===== config.mk =====
export PLATFORM = asap7
export DESIGN_NAME = mont_digit_sequencer
export DESIGN_NICKNAME = d
export VERILOG_FILES = /design/src/rtl/mont_digit_sequencer.sv
export SDC_FILE = /design/constraint.sdc
export NUM_CORES = 2
export LEC_CHECK = 0
export BUFFER_PORTS_ARGS = -buffer_cell BUFx3_ASAP7_75t_R
export CELL_PAD_IN_SITES_DETAIL_PLACEMENT = 0
export CELL_PAD_IN_SITES_GLOBAL_PLACEMENT = 1
export CORE_ASPECT_RATIO = 1.75
export CORE_MARGIN = 3
export CORE_UTILIZATION = 40
export CORNER = TC
export CTS_BUF_LIST = BUFx4_ASAP7_75t_R
export DETAILED_ROUTE_END_ITERATION = 16
export GPL_ROUTABILITY_DRIVEN = 1
export PLACE_DENSITY_LB_ADDON = 0.3
export SKIP_LAST_GASP = 1
export SLEW_MARGIN = 20
export SYNTH_ARGS = -nofsm -noshare
export SYNTH_HDL_FRONTEND = slang
export SYNTH_SLANG_ARGS = --single-unit

===== constraint.sdc =====
# times in ps, capacitances in fF
create_clock -name clk -period 650 [get_ports clk]
set_input_delay 97.5 -clock clk [delete_from_list [all_inputs] [get_ports clk]]
set_output_delay 97.5 -clock clk [all_outputs]
set_load 2 [all_outputs]

===== src/rtl/mont_digit_sequencer.sv =====
// Radix-4 digit sequencer for a Montgomery datapath: loads an operand and issues
// its 2-bit digits least-significant first over a valid/ready handshake.
module mont_digit_sequencer #(
  parameter int unsigned WIDTH  = 1028,
  parameter int unsigned DIGITS = WIDTH / 2,
  parameter int unsigned IW     = $clog2(DIGITS)
) (
  input  logic             clk,
  input  logic             restn,
  input  logic             start,
  input  logic             abort,
  input  logic [WIDTH-1:0] operand,
  output logic             digit_valid,
  input  logic             digit_ready,
  output logic [1:0]       digit,
  output logic [IW-1:0]    digit_idx,
  output logic             last,
  output logic             busy,
  output logic             done
);

  localparam logic [1:0] StIdle  = 2'd0;
  localparam logic [1:0] StIssue = 2'd1;
  localparam logic [1:0] StDone  = 2'd2;

  localparam logic [IW-1:0] LastIdx = IW'(DIGITS - 1);

  logic [1:0]       state_q, state_d;
  logic [WIDTH-1:0] opnd_q, opnd_d;
  logic [IW-1:0]    cnt_q, cnt_d;

  logic in_issue;
  logic is_last;

  assign in_issue = (state_q == StIssue);
  assign is_last  = (cnt_q == LastIdx);

  always_comb begin
    state_d = state_q;
    opnd_d  = opnd_q;
    cnt_d   = cnt_q;
    // Abort wins over start and over a transfer on the same edge.
    if (abort) begin
      state_d = StIdle;
    end else begin
      case (state_q)
        StIdle: begin
          if (start) begin
            opnd_d  = operand;
            cnt_d   = '0;
            state_d = StIssue;
          end
        end
        StIssue: begin
          if (digit_ready) begin
            if (is_last) begin
              // Counter holds at the final index instead of wrapping.
              state_d = StDone;
            end else begin
              opnd_d = {2'b00, opnd_q[WIDTH-1:2]};
              cnt_d  = cnt_q + 1'b1;
            end
          end
        end
        StDone:  state_d = StIdle;
        default: state_d = StIdle;
      endcase
    end
  end

  always_ff @(posedge clk or negedge restn) begin
    if (!restn) begin
      state_q <= StIdle;
      opnd_q  <= '0;
      cnt_q   <= '0;
    end else begin
      state_q <= state_d;
      opnd_q  <= opnd_d;
      cnt_q   <= cnt_d;
    end
  end

  assign digit_valid = in_issue;
  assign digit       = in_issue ? opnd_q[1:0] : 2'b00;
  assign digit_idx   = in_issue ? cnt_q : '0;
  assign last        = in_issue && is_last;
  assign busy        = (state_q != StIdle);
  assign done        = (state_q == StDone);

endmodule


Word level (Yosys, flattened, before mapping) --
Index checks and enable logic that the tools add are counted.
Storage, ports and cells: bits in registers 1040, input bits 1033, output and inout port bits 16, word-level logic and storage cells 35
Cells by class: add/subtract/negate cells 1, equal/unequal tests 9, mux-type cells 15, bitwise logic cells 1, reductions and logical operators 6
Operators by type and width (count):
- 1028-bit 2-to-1 mux | 3
- 1028-bit one-hot mux with 2 select lines | 1
- 10-bit 2-to-1 mux | 4
- 10-bit one-hot mux with 2 select lines | 1
- 10-bit by 1-bit adder with 10-bit output (second input constant) | 1
- 10-bit == test (second input constant) | 1
- 2-bit 2-to-1 mux | 5
- 2-bit != test (second input constant) | 3
- 3-bit != test (second input constant) | 2
- 5-bit AND reduction | 1
- 2-bit one-hot mux with 2 select lines | 1
- 2-bit nonzero test | 2
- 3-bit by 2-bit != test with 1-bit output (second input constant) | 1
- 3-bit AND reduction | 1
- 2-bit by 1-bit == test with 1-bit output (second input constant) | 1
- 2-bit == test (second input constant) | 1
- 2-bit logical NOT | 1
- 1-bit logical AND | 1
- 1-bit NOT | 1

Logic depth before layout (Yosys ltp) --
word-level depth 5, depth in mapped cells 10, depth with buffers taken out 6

Worst setup path after synthesis --
OpenSTA, ideal clock, no wires.
path type reg2out, from register cnt_q[0], to output last, arrival time 234.5 ps, required time 552.5 ps, path slack 318.0 ps, stages on the path, launching flop included 6, path buffers 2, cell sequence DFFASRHQNx1 INVx1 AND5x2 AND3x4 BUFx2 BUFx2
On the way: longest elaborated chain between the ends 2
RTL lines:
- from (decl) | RTL line 30 | logic [IW-1:0] cnt_q, cnt_d;
- from (signal assigned) | RTL line 79 | cnt_q <= cnt_d;
- 10-bit == test | RTL line 36 | assign is_last = (cnt_q == LastIdx);
- 1-bit logical AND | RTL line 86 | assign last = in_issue && is_last;
- to (decl) | RTL line 17 | output logic last,
No other way between the ends.

Worst setup path in the final report --
from register state_q[0], to register opnd_q[281]
On the way: longest elaborated chain between the ends 3, elaborated cells between the ends (all ways) 8, classes of those cells 4 x eq/ne; 1 x mux; 3 x reduce/logical
RTL lines:
- from (decl) | RTL line 28 | logic [1:0] state_q, state_d;
- from (signal assigned) | RTL line 73 | state_q <= StIdle;
- from (signal assigned) | RTL line 77 | state_q <= state_d;
- 2-bit by 1-bit == test with 1-bit output or 2-bit logical NOT (tied branches) | RTL line 46 | case (state_q)
- 2-bit != test (no line) or 2-bit nonzero test (tied branches)
- 5-bit AND reduction (no line)
- to (signal assigned) | RTL line 78 | opnd_q <= opnd_d;
- to (decl) | RTL line 29 | logic [WIDTH-1:0] opnd_q, opnd_d;
Several ways; a longest one is shown, not always the timed one. A chain may end at the register's enable or synchronous reset.

==> impl_metrics.ini <==
[synthesis]
yosysMostFrequentCell = DFFASRHQNx1
yosys_warnings = 1
syn-mean-instance-area_um2 = 0.146
synth_largest_area_cell = DFFASRHQNx1
ys_async_sr_fraction_pct = 100
netlist_instances = 5802
yosysUniqueCellTypes = 25
syn-cell-area_um2 = 849
yosysSeqAreaShare_pct = 46.5
synth_flop_cell = DFFASRHQNx1
ys_seq_elements = 1040
synth.area.top_cells = DFFASRHQNx1, AOI21x1, OA21x2
synth_common_cells = DFFASRHQNx1, NOR2x1, AO21x1
synth_top_area_share_pct = 46.5

[critical_path]
worstPathMaxFanout = 96
reg2reg_from = state_q[0]
reg2regPathDepth = 10
end_kind = register
crit_arrival_ps = 764
rrSetupSlack_ps = 2
crit_required_ps = 766
timing.rr.end = opnd_q[281]
criticalPathCategory = reg -> reg
start_kind = register

[clocking]
clock_sinks = 1040
cts_max_level = 4
clk_pin_slew_ps = 18
cts_resized = 0
numCtsBuffers = 183
postCtsHoldBufs = 1657
cts_tree = done
cts_buffer_depth = 4
cts-root-buf = BUFx4
clock_latency_ps = 141
cts_setup_buffers = 0

[grt]
use_m2_pct = 25.9
grt_pass1_wl_um = 39100
grt_use_total_pct = 11.2
overflow = 0
grt_max_degree = 145
grt_pass1_vias = 65802
grt_util_m3_pct = 20.0
grt-busiest-layer = M2
gr-usage-m4_pct = 5.65

[cells_and_area]
final_cell_area_um2 = 1160
syn2layout_area_growth_pct = 36.7
drive_gt1_share_pct = 46.7
stdcell_count = 10366
final_nets = 10732
antenna_cells = 0

[die]
core_region_area_um2 = 2100
io_pins = 1049
rows = 224
die-area_um2 = 2730
die_h_um = 66.9
die_x_um = 40.8
initial_core_util_pct = 40.3

[sta]
finalHoldViolations = 0
timing.setup.tns_ps = 0
fin_ws_ps = 1.53
min_period_ps = 648
fmax_mhz = 1540
rsz0062_at_grt = false
drv_slew = 0
fin_crit_sh_pct = 99.8
setup_violations = 0
hold_slack_ps = 16.3
slew-limit-headroom_pct = 10.6
worst_pin_slew_ps = 286
finalClockSkew_ps = 12.0

[power_and_ir_drop]
p_int_mw = 3.97
switching_power_mw = 1.85
power_frac_comb_pct = 32.5
power_density_nw_per_um2 = 5020
p_sw_share_pct = 31.7
ir_drop_v = 0.00146
power_frac_clock_pct = 24.1
seq_power_share_pct = 43.4
p_leak_nw = 848

[route]
wl_um = 27000
drcViolationCount = 0
first_pass_iters = 4
wl_per_cell_um = 2.60
via_per_inst = 7.20
final_antenna_net_count = 0
vias = 74662
drt_iter0_markers = 1926

[placement]
gp_congestion = 0.574
dpl-instance-area_um2 = 974
dp_hpwl_um = 18500
dpl_worst_slack_ps = 126
dp_cells = 7987
io_buffers = 1048

[flow_run]
maxCapViolCount = 0

[min_path]
hold_path.startpoint = operand[166]
holdPathEnd = opnd_q[166]
hold_path_class = in -> reg
min_path_cells = 5

[run_status]
outcome = completed
[metal layers]
layer  wire length [um]  vias to the layer above
M1                    -                    26825
M7                    8                        -
M6                    1                        4
M3                11800                     5385
M4                 4240                      763
M5                 1520                       10
M2                 9390                    41675
[worst max-delay path, cell delays in order (launching register included)]
cell         delay [ps]
DFFASRHQNx1          72
INVx2                37
NAND2x1              32
INVx4                46
BUFx10               55
BUFx10               76
BUFx24               56
NOR2x1               26
BUFx2                25
AO21x1               23
AOI21x1              13
[layout by cell type (no fill, tap or decap), types with 5 or more instances in the layout]
cell type    instances
AND2x2               7
AND3x1              14
AND4x1               5
AO21x1            1030
AO32x1               6
AOI21x1           1026
BUFx10              18
BUFx2             2070
BUFx24              18
BUFx3             1100
BUFx4              244
BUFx6f              37
DFFASRHQNx1       1040
INVx1               14
INVx2               45
NOR2x1            1036
OA21x2            1028
TIEHIx1           1040
[registers in the layout, indices dropped and copies added, names as in the netlist]
signal   cells
state_q      2
cnt_q       10
opnd_q    1028
[per-stage QoR]
step           util, %  power (mW)
2_1_floorplan        -        3.88
3_3_place_gp      46.3        4.19
3_5_place_dp      46.3        4.21
4_1_cts           53.4        5.78
5_1_grt           55.2        6.02
6_report          55.2        5.82
[area by class of cell]
| type | count | area (um2) |
|---|---|---|
| clock buffer | 244 | 24.9 |
| tie | 1040 | 45.5 |
| fill | 10557 | 943 |
| inverter | 16 | 0.758 |
| multi-input combinational | 4172 | 411 |
| tap | 561 | 16.4 |
| sequential | 1040 | 394 |
| timing repair buffer | 3246 | 265 |
| clock inverter | 47 | 2.80 |
[power by group through the flow]
| stage | Sequential, mW | Combinational (mW) | Clock [mW] |
|---|---|---|---|
| floorplan | 2.52 | 1.36 | 0 |
| global placement | 2.57 | 1.62 | 0 |
| detailed placement | 2.57 | 1.64 | 0 |
| CTS | 2.53 | 1.83 | 1.42 |
| global route | 2.55 | 1.98 | 1.49 |
| finish | 2.53 | 1.89 | 1.40 |
[logic make-up (layout without fill, tap and decap cells)]
logic type      count (synthesis)  in the layout  synth area share (%)
buf+inv                       589           3553                  5.13
xor+xnor                        1              1                0.0189
compound gates               3095           3095                  37.2
other cells                     1           1040               0.00515
simple gates                 1076           1076                  11.1
flops                        1040           1040                  46.5
[how the worst max path moves through the flow]
stage / startpoint / end / slack [ps] / cells past startpoint
2_1_floorplan: cnt_q[0] / last / 318 / 5
4_1_cts: state_q[0] / digit_valid / 63 / 5
3_5_place_dp: state_q[0] / opnd_q[615] / 126 / 8
3_3_place_gp: state_q[0] / opnd_q[233] / 122 / 8
6_report: state_q[0] / opnd_q[281] / 2 / 10
5_1_grt: state_q[0] / opnd_q[269] / 10 / 12
Note: power is estimated with default switching activity, not from simulation.
